File: src/rtl/alu_arb_pkg.sv
// Shared constants and state encoding for the two-requester ALU arbiter.
package alu_arb_pkg;

  localparam int DATA_W = 32;
  localparam int OP_W   = 2;
  localparam int CMD_W  = 4;
  localparam int FLAG_W = 4;

  localparam logic [OP_W-1:0] OP_ARITH = 2'd0;
  localparam logic [OP_W-1:0] OP_LOGIC = 2'd1;

  // One-hot so each state decode is a single flop bit.
  typedef enum logic [2:0] {
    IDLE = 3'b001,
    EXEC = 3'b010,
    RESP = 3'b100
  } state_t;

endpackage

File: src/rtl/rr_arb2.sv
// Two-way round-robin grant: a lone request wins, a tie goes to the pointer.
module rr_arb2 (
  input  logic [1:0] req,
  input  logic       ptr,
  output logic [1:0] grant
);

  always_comb begin
    grant = req;
    if (req == 2'b11) grant = ptr ? 2'b10 : 2'b01;
  end

endmodule

File: src/rtl/alu_arbiter.sv
// Shares one external combinational ALU between the execute stage (r0) and
// the address/PC path (r1): accept, one registered EXEC cycle, held response.
module alu_arbiter #(
  parameter int DATA_W = alu_arb_pkg::DATA_W,
  parameter int OP_W   = alu_arb_pkg::OP_W,
  parameter int CMD_W  = alu_arb_pkg::CMD_W,
  parameter int FLAG_W = alu_arb_pkg::FLAG_W
) (
  input  logic              clk,
  input  logic              rst_n,
  input  logic              r0_req_valid,
  output logic              r0_req_ready,
  input  logic [DATA_W-1:0] r0_req_a,
  input  logic [DATA_W-1:0] r0_req_b,
  input  logic [OP_W-1:0]   r0_req_opcode,
  input  logic [CMD_W-1:0]  r0_req_cmd,
  output logic              r0_rsp_valid,
  input  logic              r0_rsp_ready,
  input  logic              r1_req_valid,
  output logic              r1_req_ready,
  input  logic [DATA_W-1:0] r1_req_a,
  input  logic [DATA_W-1:0] r1_req_b,
  input  logic [OP_W-1:0]   r1_req_opcode,
  input  logic [CMD_W-1:0]  r1_req_cmd,
  output logic              r1_rsp_valid,
  input  logic              r1_rsp_ready,
  output logic [DATA_W-1:0] rsp_out,
  output logic [FLAG_W-1:0] rsp_flags,
  output logic [DATA_W-1:0] alu_a,
  output logic [DATA_W-1:0] alu_b,
  output logic [OP_W-1:0]   alu_opcode,
  output logic [CMD_W-1:0]  alu_cmd,
  input  logic [DATA_W-1:0] alu_out,
  input  logic [FLAG_W-1:0] alu_flags,
  output logic              busy
);

  import alu_arb_pkg::*;

  state_t state, state_nxt;

  logic              rr_ptr;
  logic              owner;
  logic [1:0]        grant;
  logic              accept;
  logic              rsp_fire;
  logic [DATA_W-1:0] a_q, b_q, res_q;
  logic [OP_W-1:0]   op_q;
  logic [CMD_W-1:0]  cmd_q;
  logic [FLAG_W-1:0] flags_q;

  rr_arb2 u_rr_arb2 (
    .req   ({r1_req_valid, r0_req_valid}),
    .ptr   (rr_ptr),
    .grant (grant)
  );

  always_ff @(posedge clk) begin
    if (!rst_n) state <= IDLE;
    else        state <= state_nxt;
  end

  // Handshake outputs are gated with rst_n so nothing is accepted or
  // consumed in a cycle whose transaction reset is about to discard.
  always_comb begin
    state_nxt    = state;
    accept       = 1'b0;
    rsp_fire     = 1'b0;
    r0_req_ready = 1'b0;
    r1_req_ready = 1'b0;
    r0_rsp_valid = 1'b0;
    r1_rsp_valid = 1'b0;
    busy         = (state != IDLE);
    unique case (state)
      IDLE: begin
        r0_req_ready = rst_n && grant[0];
        r1_req_ready = rst_n && grant[1];
        accept       = |grant;
        if (accept) state_nxt = EXEC;
      end
      EXEC: state_nxt = RESP;
      RESP: begin
        r0_rsp_valid = rst_n && !owner;
        r1_rsp_valid = rst_n && owner;
        rsp_fire     = owner ? r1_rsp_ready : r0_rsp_ready;
        if (rsp_fire) state_nxt = IDLE;
      end
      default: state_nxt = IDLE;
    endcase
  end

  always_ff @(posedge clk) begin
    if (!rst_n) begin
      rr_ptr  <= 1'b0;
      owner   <= 1'b0;
      a_q     <= '0;
      b_q     <= '0;
      op_q    <= '0;
      cmd_q   <= '0;
      res_q   <= '0;
      flags_q <= '0;
    end else begin
      if (accept) begin
        owner <= grant[1];
        a_q   <= grant[1] ? r1_req_a      : r0_req_a;
        b_q   <= grant[1] ? r1_req_b      : r0_req_b;
        op_q  <= grant[1] ? r1_req_opcode : r0_req_opcode;
        cmd_q <= grant[1] ? r1_req_cmd    : r0_req_cmd;
      end
      if (state == EXEC) begin
        res_q   <= alu_out;
        flags_q <= alu_flags;
      end
      if (rsp_fire) rr_ptr <= ~owner;
    end
  end

  assign alu_a      = a_q;
  assign alu_b      = b_q;
  assign alu_opcode = op_q;
  assign alu_cmd    = cmd_q;
  assign rsp_out    = res_q;
  assign rsp_flags  = flags_q;

endmodule

File: config.mk
export PLATFORM = asap7
export DESIGN_NAME = alu_arbiter
export DESIGN_NICKNAME = d
export VERILOG_FILES = /design/src/rtl/alu_arb_pkg.sv /design/src/rtl/rr_arb2.sv /design/src/rtl/alu_arbiter.sv
export SDC_FILE = /design/constraint.sdc
export NUM_CORES = 1
export LEC_CHECK = 0
export ABC_AREA = 1
export ABC_CLOCK_PERIOD_IN_PS = 470
export BUFFER_PORTS_ARGS = -buffer_cell BUFx4_ASAP7_75t_R
export CELL_PAD_IN_SITES_DETAIL_PLACEMENT = 1
export CELL_PAD_IN_SITES_GLOBAL_PLACEMENT = 2
export CORE_MARGIN = 1
export CORE_UTILIZATION = 36
export CORNER = BC
export CTS_CLUSTER_SIZE = 24
export DETAILED_ROUTE_END_ITERATION = 10
export GPL_TIMING_DRIVEN = 0
export HOLD_SLACK_MARGIN = 8.0
export MAX_ROUTING_LAYER = M5
export PLACE_DENSITY_LB_ADDON = 0.1
export SYNTH_ARGS = -nofsm -noshare
export SYNTH_HDL_FRONTEND = slang
export SYNTH_SLANG_ARGS = --single-unit
File: constraint.sdc
# times in ps, capacitances in fF
create_clock -name clk -period 470 [get_ports clk]
set_input_delay 141 -clock clk [delete_from_list [all_inputs] [get_ports clk]]
set_output_delay 141 -clock clk [all_outputs]
set_load 2 [all_outputs]
==> impl_results.md, run 1 <==
* Launching element type of the critical path: input port
* Post-CTS Setup Bufs at 0
* P per Cell Area at 7920 nW/um2
* Relative slew slack at 81.6%
* Via count of the first global-routing pass at 8566
* Synthesis-to-finish area growth at 29.4%
* Placed standard-cell area at 155 um2
* Result of the run: finished, final reports clean
* Post-Syn Nets at 1108
* Inserted Diodes at 0
* Overall power of the completed layout at 1.25 mW
* Switching part of the total at 38.5%
* Maximum clock path buffer count at 2
* Clock network power share at 18.1%
* Reg-to-reg critical path startpoint: state[2]$_SDFFE_PN0P_
* Setup slack of the worst register-to-register path at 285 ps
* Maximum vdd drop at 2520 uV
* Clock buffers created by TritonCTS at 9
* Internal cell power at 0.767 mW
* Average wire per cell in the routed design at 2.14 um
* Post-synthesis instance area at 122 um2
* TritonCTS clock tree: built
* Placer congestion estimate at 0.571
* Share of layout cells above drive strength 1 at 42.6%
* Worst Hold Path EP: rsp_out[2]$_SDFFE_PN0P_
* Initial core utilization at 36.7%
* Final design instance area without fill at 158 um2
* DR DRC count at 0
* Total overflow reported by the global router at 0
* Clk sinks at 111
* Worst Clk Skew at 4.75 ps
* Area of the placeable core at 332 um2
* Total half-perimeter wirelength after legalization and detailed placement at 2.36 mm
* CTS root buf: BUFx4
* Endpoints failing setup at 0
* Part of the total power dissipated in sequential elements at 35.6%
* Number of buffer cells added on primary ports at 289
* Highest net fanout along the worst path at 10
* Post-CTS clock slew at the launch and capture registers of the worst setup and hold paths at 27 ps
* First-iteration detailed-routing DRC count at 135
* Max-cap violations at 0
* Horizontal die dimension at 20.4 um
* Pin count of the biggest net entering global routing at 20
* Critical Path Sink Type: primary output
* Wire length reported by the detailed router at 2.92 mm
* Number of hold-repair buffers added at the cts stage at 0
* Setup tns final at 0 ps
* Final hold vios at 0
* Share of total power in combinational logic at 46.3%
* Fraction of the cycle the final worst path needs at 89.4%
* Yosys warns at 1
* NumNets Final at 1408
* Worst Setup Path Type: input port to primary output
* CTS H-Tree Depth at 3
* Post-route minimum period at 420 ps
* Classification of the worst-slack hold path: flip-flop to flip-flop
* Min-delay src: rsp_out[2]$_SDFFE_PN0P_
* Source of the critical timing path: r0_req_valid
* Post-synth cell types at 21
* Top-Level Pins at 293
* Reg2reg path depth at 7
* Unrepaired setup endpoints after global routing: no
* Max-slew violations at 0
* Die area at 416 um2
* Clock latency reported for the late side of the worst-skew pair at 54 ps
* Worst Max-Slew Pin Slew at 58.7 ps
* Total routing usage reported by global routing at 11.5%
* Switching power summed over all nets at 0.480 mW
* Portion of the post-synthesis area used by sequential elements at 26.6%
* Global-route wire length before repair at 4.54 mm
* Number of search-and-repair iterations in the first detailed-routing pass at 4
* Synth Register Bits at 111
* Routed via count at 8197
* Average instance area after synthesis at 0.132 um2
* Vias per cell at 6.01
* Worst path required time at 329 ps
* Number of nets with antenna violations after routing at 0
* Tightest hold margin at 46.1 ps
* WHS Path Cells at 2
* Std cell rows at 67
* Data arrival at the endpoint of the critical path at 279 ps
* Quantity of gates resized following cts at 0
* Fin util at 47.4%
* Max Fclk at 2.38 GHz
* Overall die height at 20.4 um
* Cells after Synth at 926
* Leakage power figure at 83.2 nW
* Worst reg2reg endpoint: alu_cmd[1]$_SDFFE_PN0P_
[layer usage]
metal / up-vias / track usage, % / wire length [um]
M7: - / - / 0
M2: 4277 / 19.0 / 1130
M3: 367 / 16.3 / 1280
M6: 0 / - / 0
M1: 3388 / - / -
M5: 0 / 3.77 / 214
M4: 165 / 4.72 / 287
[critical path, cell delays in order]
cell and delay, ps:
BUFx4f 18, NAND2x2 20, BUFx3 29, NAND2x1 20
AND4x1 25, BUFx4 20
[final cells by class]
class	instances	area, um2
Fill cell	2185	175
Multi-Input combinational cell	450	69.7
Sequential cell	111	32.4
Timing Repair Buffer	289	29.5
Inverter	292	12.8
Buffer	73	6.94
Tap cell	134	3.91
Clock buffer	10	1.36
Clock inverter	5	1.01
[metrics by stage]
step	worst slack [ps]	cells
after floorplan	86.0	926
after global placement	50.6	1349
after detailed placement	52.1	1349
after CTS	50.9	1364
after global routing	44.4	1364
final	49.8	1364
[registers in the layout, summed over array words and instances, names as in the netlist, 2 cells and up]
| name | flops |
|---|---|
| alu_a | 32 |
| alu_b | 32 |
| rsp_out | 32 |
| alu_cmd | 4 |
| rsp_flags | 4 |
| state | 3 |
| alu_opcode | 2 |
[power by group through the flow]
stage	clock, mW	combinational, mW	sequential, mW
floorplan	0	0.415	0.458
global placement	0	0.584	0.459
detailed placement	0	0.586	0.459
CTS	0.231	0.587	0.445
global route	0.241	0.607	0.447
finish	0.226	0.577	0.444
[worst max-delay path by stage]
stage,slack [ps],cells after the start,end
detailed placement,52,6,r0_req_ready
CTS,51,6,r0_req_ready
global route,44,6,r0_req_ready
global placement,51,6,r0_req_ready
finish,50,6,r0_req_ready
floorplan,86,4,r0_req_ready
[cells in the final DEF (no fill, tap or decap), drive strengths merged, types with 9 or more instances in the layout]
master,count
AO21,36
BUF,372
INV,295
AOI21,108
OAI21,73
NOR2,78
NAND2,9
DFFHQN,111
AOI211,70
NOR3,71
[kinds of logic after synthesis]
kind of cell | synth area share, %
and+or+nand+nor | 27.1
buffers and inverters | 16.2
DFF | 26.6
AOI/OAI and AO/OA | 30.1
[synth_stat cells]
master    number  area [um2]
AND3x1         1      0.0875
AND4x1         1       0.102
AO21x1        36        3.15
AOI211x1      70        12.2
AOI21x1      108        12.6
BUFx12f        8        2.10
BUFx2         62        4.52
BUFx3          1      0.0875
BUFx4f         2       0.233
DFFHQNx1     111        32.4
INVx1        289        12.6
INVx2          3       0.175
NAND2x1        6       0.525
NAND2x2        3       0.437
NAND3x1        2       0.321
NOR2x1         7       0.612
NOR2x2        71        10.4
NOR3x1         1       0.160
NOR3x2        70        20.4
OAI21x1       73        8.51
OAI22x1        1       0.146
Note: power is estimated with default switching activity, not from simulation.
==> run 2, diff against run 1 <==
Settings changed: CORE_ASPECT_RATIO set to 0.8.
==> run 2 against run 1 <==
Against the previous run:
- clock-buffer cell count up 1
- sequential power about the same
- sequential cell count unchanged
- critical endpoint unchanged
- largest power group unchanged
==> impl_results.md, run 2 (synthesis gave the netlist of run 1 again) <==
* Result of the run: finished, final reports clean
* Min-delay src: rsp_out[5]$_SDFFE_PN0P_
* Via count of the first global-routing pass at 8509 (-0.67%)
* Setup tns final at 0 ps (unchanged)
* Reg-to-reg critical path startpoint: state[2]$_SDFFE_PN0P_
* NumNets Final at 1408 (unchanged)
* TritonCTS clock tree: built
* Synthesis-to-finish area growth at 29.6%
* Wire length reported by the detailed router at 2.97 mm (+1.7%)
* Worst Max-Slew Pin Slew at 55.7 ps (-3.08 ps)
* Total routing usage reported by global routing at 11.5% (-0.038 points)
* Post-CTS Setup Bufs at 0 (unchanged)
* Clock latency reported for the late side of the worst-skew pair at 53 ps (about the same)
* WHS Path Cells at 2 (unchanged)
* Leakage power figure at 83.5 nW (+0.32%)
* Max Fclk at 2.40 GHz (+0.92%)
* Average wire per cell in the routed design at 2.20 um (+2.7%)
* Tightest hold margin at 45.9 ps (-0.166 ps)
* Post-CTS clock slew at the launch and capture registers of the worst setup and hold paths at 27 ps (about the same)
* Storage element area at 32.4 um2 (unchanged)
* Number of hold-repair buffers added at the cts stage at 0 (unchanged)
* First-iteration detailed-routing DRC count at 70 (-48%)
* Initial core utilization at 36.6% (about the same)
* Std cell rows at 60 (-10%)
* Placer congestion estimate at 0.608 (+6.5%)
* Horizontal die dimension at 22.6 um (+11%)
* Data arrival at the endpoint of the critical path at 275 ps (-4 ps)
* Global-route wire length before repair at 4.60 mm (+1.4%)
* DR DRC count at 0 (unchanged)
* Pin count of the biggest net entering global routing at 21 (+5.0%)
* Endpoints failing setup at 0 (unchanged)
* Most common cell after layout, fill and taps aside: BUFx4
* Worst Clk Skew at 4.52 ps (-0.228 ps)
* Vias per cell at 6.15 (+2.4%)
* Final hold vios at 0 (unchanged)
* Max-slew violations at 0 (unchanged)
* Worst path required time at 329 ps (about the same)
* Overall die height at 18.5 um (-9.5%)
* Quantity of gates resized following cts at 0 (unchanged)
* Switching power summed over all nets at 0.488 mW (+1.5%)
* Source of the critical timing path: r0_req_valid
* Switching part of the total at 38.4% (-0.12 points)
* Maximum vdd drop at 2670 uV (+6.1%)
* Total overflow reported by the global router at 0 (unchanged)
* Share of layout cells above drive strength 1 at 42.6% (+0.047 points)
* Finished Layout Cells at 1351 (-0.95%)
* Fin util at 47.5% (about the same)
* P per Cell Area at 8050 nW/um2 (+1.7%)
* Most used cells in the layout excluding fill and tap cells: BUFx4 (298), INVx1 (289), DFFHQNx1 (111)
* Launching element type of the critical path: input port
* Top-Level Pins at 293 (unchanged)
* Routed via count at 8313 (+1.4%)
* Part of the total power dissipated in sequential elements at 35.0% (-0.6 points)
* Overall power of the completed layout at 1.27 mW (+1.8%)
* Clk sinks at 111 (unchanged)
* Area of the placeable core at 332 um2 (about the same)
* Clock buffers created by TritonCTS at 9 (unchanged)
* Total half-perimeter wirelength after legalization and detailed placement at 2.37 mm (+0.51%)
* Number of buffer cells added on primary ports at 289 (unchanged)
* Reg2reg path depth at 7 (unchanged)
* Internal cell power at 0.783 mW (+2.0%)
* Classification of the worst-slack hold path: flip-flop to flip-flop
* Inserted Diodes at 0 (unchanged)
* Number of nets with antenna violations after routing at 0 (unchanged)
* Worst Setup Path Type: input port to primary output
* Highest net fanout along the worst path at 10 (unchanged)
* Clock network power share at 19.4% (+1.3 points)
* Number of search-and-repair iterations in the first detailed-routing pass at 3 (-1)
* Unrepaired setup endpoints after global routing: no
* Critical Path Sink Type: primary output
* Share of total power in combinational logic at 45.6% (-0.7 points)
* Max-cap violations at 0 (unchanged)
* CTS H-Tree Depth at 3 (unchanged)
* Fraction of the cycle the final worst path needs at 88.6% (-0.81 points)
* Maximum clock path buffer count at 2 (unchanged)
* Post-route minimum period at 416 ps (-3.83 ps)
* Instance count after placement with tap cells included at 1335 (-1.0%)
* Number of fill cells in the layout at 2189 (+0.18%)
* Die area at 416 um2 (+0.11%)
* CTS root buf: BUFx4
* Total area of multi-input combinational cells at 69.7 um2 (unchanged)
* Relative slew slack at 82.6% (+0.96 points)
run 2: cell types whose count changed in the layout (fill, tap and decap cells not counted):
cell | previous run | this run
BUFx12 | 0 | 1
INVx5 | 3 | 0
CKINVDCx5p33 | 0 | 2
INVx6 | 0 | 1
run 2: power by group through the flow:
stage,Combinational (mW),Sequential (mW),Clock (mW)
final,0.579,0.445,0.247
after global routing,0.607,0.447,0.262
after CTS,0.588,0.445,0.252
after detailed placement,0.587,0.459,0
after global placement,0.585,0.459,0
after floorplan,0.415,0.458,0
run 2: cell type report:
cell class,count,share of cell area [%]
Multi-Input combinational cell,450,44.1
Clock inverter,5,0.924
Clock buffer,11,1.01
Timing Repair Buffer,289,18.7
Buffer,73,4.40
Tap cell,120,2.22
Inverter,292,8.12
Sequential cell,111,20.5
run 2: metrics by stage:
stage                     worst slack [ps]  cell area, um2
after global placement                51.6             155
after CTS                             50.9             158
after detailed placement              51.2             155
after global routing                  45.2             158
after floorplan                       86.0             122
final                                 53.6             158
run 2: critical path, stage by stage:
cell and delay, ps:
BUFx4f 17, NAND2x2 18, BUFx3 28, NAND2x1 20, AND4x1 25, BUFx4 19
run 2: final timing paths:
check | to | slack [ps]
worst max-delay path | r0_req_ready | 54
worst min-delay path | rsp_out[5]$_SDFFE_PN0P_ | 46
worst max register to register | alu_b[19]$_SDFFE_PN0P_ | 284
worst min register to register | rsp_out[5]$_SDFFE_PN0P_ | 46
run 2: layer usage:
layer  share of wire, %  up-vias  wire [um]  track usage [%]
M3                   43      402       1280             15.8
M2                   42     4320       1240             20.5
M5                  7.0        0        207             3.67
M6                    0        0          0                -
M4                  8.1      205        241             3.76
M7                    0        -          0                -
M1                    -     3386          -                -
==> run 3, diff against run 2 <==
Settings changed: MAX_ROUTING_LAYER M5 to not set, PLACE_DENSITY set to 0.95, PLACE_DENSITY_LB_ADDON 0.1 to not set.
==> run 3 against run 2 <==
Against the previous run:
- cell count unchanged
- sequential cell count unchanged
- utilization about the same
- via count grew 1.7%
- register-to-register slack about the same
- wire length grew 2.9%
- global-route usage fell by 2.5 points
- sequential share of layout area about the same
==> impl_results.md, run 3 (synthesis gave the netlist of run 1 again) <==
* Result of the run: finished, final reports clean
* Endpoints failing setup at 0 (unchanged)
* Global-route wire length before repair at 4.70 mm (+2.2%)
* Most common cell after layout, fill and taps aside: BUFx4
* Total half-perimeter wirelength after legalization and detailed placement at 2.44 mm (+2.7%)
* Worst Setup Path Type: input port to primary output
* M3 wire length at 1.32 mm (+3.0%)
* Worst path buffer plus inverter count at 3 (unchanged)
* Initial core utilization at 36.6% (unchanged)
* TritonCTS clock tree: built
* Worst Max-Slew Pin Slew at 61.4 ps (+5.77 ps)
* Classification of the worst-slack hold path: flip-flop to flip-flop
* Number of hold-repair buffers added at the cts stage at 0 (unchanged)
* Placer congestion estimate at 0.541 (-11%)
* Part of the total power dissipated in sequential elements at 34.9% (about the same)
* Post-route minimum period at 422 ps (+5.49 ps)
* Fraction of the cycle the final worst path needs at 89.8% (+1.2 points)
* Worst path required time at 329 ps (about the same)
* Switching part of the total at 39.3% (+0.91 points)
* Vias per cell at 6.26 (+1.7%)
* Most used cells in the layout excluding fill and tap cells: BUFx4 (298), INVx1 (289), DFFHQNx1 (111)
* Launching element type of the critical path: input port
* Maximum clock path buffer count at 2 (unchanged)
* Area of the placeable core at 332 um2 (unchanged)
* Top-Level Pins at 293 (unchanged)
* Overall power of the completed layout at 1.28 mW (+0.44%)
* Post-CTS clock slew at the launch and capture registers of the worst setup and hold paths at 32 ps (+5 ps)
* Routed via count at 8451 (+1.7%)
* Die area at 416 um2 (unchanged)
* Slowest cell delay on critical path at 29 ps (about the same)
* Internal cell power at 0.774 mW (-1.0%)
* DR DRC count at 0 (unchanged)
* Slowest stage cell, crit path: BUFx3
* Clock buffers created by TritonCTS at 9 (unchanged)
* Clock latency reported for the late side of the worst-skew pair at 53 ps (about the same)
* Total routing usage reported by global routing at 8.98% (-2.5 points)
* Cells along the critical path: BUFx4f, NAND2x2, BUFx3, NAND2x1, AND4x1, BUFx4
* Number of search-and-repair iterations in the first detailed-routing pass at 3 (unchanged)
* Share of total power in combinational logic at 45.6% (about the same)
* Switching power summed over all nets at 0.501 mW (+2.8%)
* Relative slew slack at 80.8% (-1.8 points)
* Number of nets with antenna violations after routing at 0 (unchanged)
* Max-cap violations at 0 (unchanged)
* Overall die height at 18.5 um (unchanged)
* Leakage power figure at 83.5 nW (about the same)
* Total overflow reported by the global router at 0 (unchanged)
* Via count of the first global-routing pass at 8763 (+3.0%)
* First-iteration detailed-routing DRC count at 89 (+27%)
* Final hold vios at 0 (unchanged)
* Inserted Diodes at 0 (unchanged)
* P per Cell Area at 8080 nW/um2 (+0.36%)
* Post-CTS Setup Bufs at 0 (unchanged)
* Clock network power share at 19.5% (about the same)
* Share of layout cells above drive strength 1 at 42.6% (unchanged)
* CTS H-Tree Depth at 3 (unchanged)
* Pin count of the biggest net entering global routing at 23 (+9.5%)
* Clk sinks at 111 (unchanged)
* Max-slew violations at 0 (unchanged)
* NumNets Final at 1408 (unchanged)
* Synthesis-to-finish area growth at 29.7% (about the same)
* Highest net fanout along the worst path at 10 (unchanged)
* Unrepaired setup endpoints after global routing: no
* Setup tns final at 0 ps (unchanged)
* M2 Routed Length at 1.24 mm (-0.32%)
* Std cell rows at 60 (unchanged)
* M4 wire length at 331 um (+37%)
* Horizontal die dimension at 22.6 um (unchanged)
* Number of buffer cells added on primary ports at 289 (unchanged)
* Worst Clk Skew at 4.14 ps (-0.381 ps)
* Critical Path Sink Type: primary output
* CTS root buf: BUFx4
* Average wire per cell in the routed design at 2.26 um (+2.9%)
* Max Fclk at 2.37 GHz (-1.3%)
* Data arrival at the endpoint of the critical path at 281 ps (+5 ps)
* Quantity of gates resized following cts at 0 (unchanged)
* Fin util at 47.5% (about the same)
* Wire length reported by the detailed router at 3.05 mm (+2.9%)
* Maximum vdd drop at 2700 uV (+0.92%)
* Largest delay share family, worst path: simple AND/OR/NAND/NOR gates
## run 3: changes by cell type in the layout (fill, tap and decap cells not counted), sizes merged
cell / before / now
BUF: 373 / 372
CKINVDC: 4 / 5
## run 3: area by class of cell
type | instances | area (um2)
plain buffers | 73 | 6.94
clock buffers | 10 | 1.36
clock inverters | 6 | 1.82
fillers | 2146 | 174
inverters | 292 | 12.8
multi-input cells | 450 | 69.7
flip-flops and latches | 111 | 32.4
well taps | 120 | 3.50
repair buffers | 289 | 29.5
## run 3: final timing paths
kind / endpoint / startpoint / slack (ps) / cells past startpoint
setup / recovery: r0_req_ready / r0_req_valid / 48 / 6
hold / removal: rsp_flags[2]$_SDFFE_PN0P_ / rsp_flags[2]$_SDFFE_PN0P_ / 46 / 2
setup reg to reg: alu_a[29]$_SDFFE_PN0P_ / state[2]$_SDFFE_PN0P_ / 284 / 7
hold reg to reg: rsp_flags[2]$_SDFFE_PN0P_ / rsp_flags[2]$_SDFFE_PN0P_ / 46 / 2
## run 3: tightest hold or removal path: cells and delay by family (launching register included)
kind               cells  cell delay [ps]
AOI/OAI and AO/OA      2               20
DFF                    1               40
## run 3: per-stage QoR
step	area [um2]	hold WS [ps]	std cells	setup WS, ps
floorplan	122	44.1	926	86.0
CTS	158	46.5	1351	48.1
global route	158	47.7	1351	42.0
global placement	155	45.0	1335	48.3
detailed placement	155	45.1	1335	48.9
finish	158	46.4	1351	48.1
## run 3: power by group through the flow
stage               registers (mW)  clock network (mW)  logic, mW
finish                       0.445               0.249      0.582
detailed placement           0.460                   0      0.588
global placement             0.459                   0      0.584
CTS                          0.445               0.255      0.589
global route                 0.448               0.263      0.609
floorplan                    0.458                   0      0.415
## run 3: metal layers
metal	global-route usage, %	vias to the layer above	share of wire [%]
M5	3.14	2	5.5
M4	4.56	172	11
M7	0	-	0
M2	20.8	4428	40
M6	0	0	0
M1	-	3388	-
M3	16.0	461	43
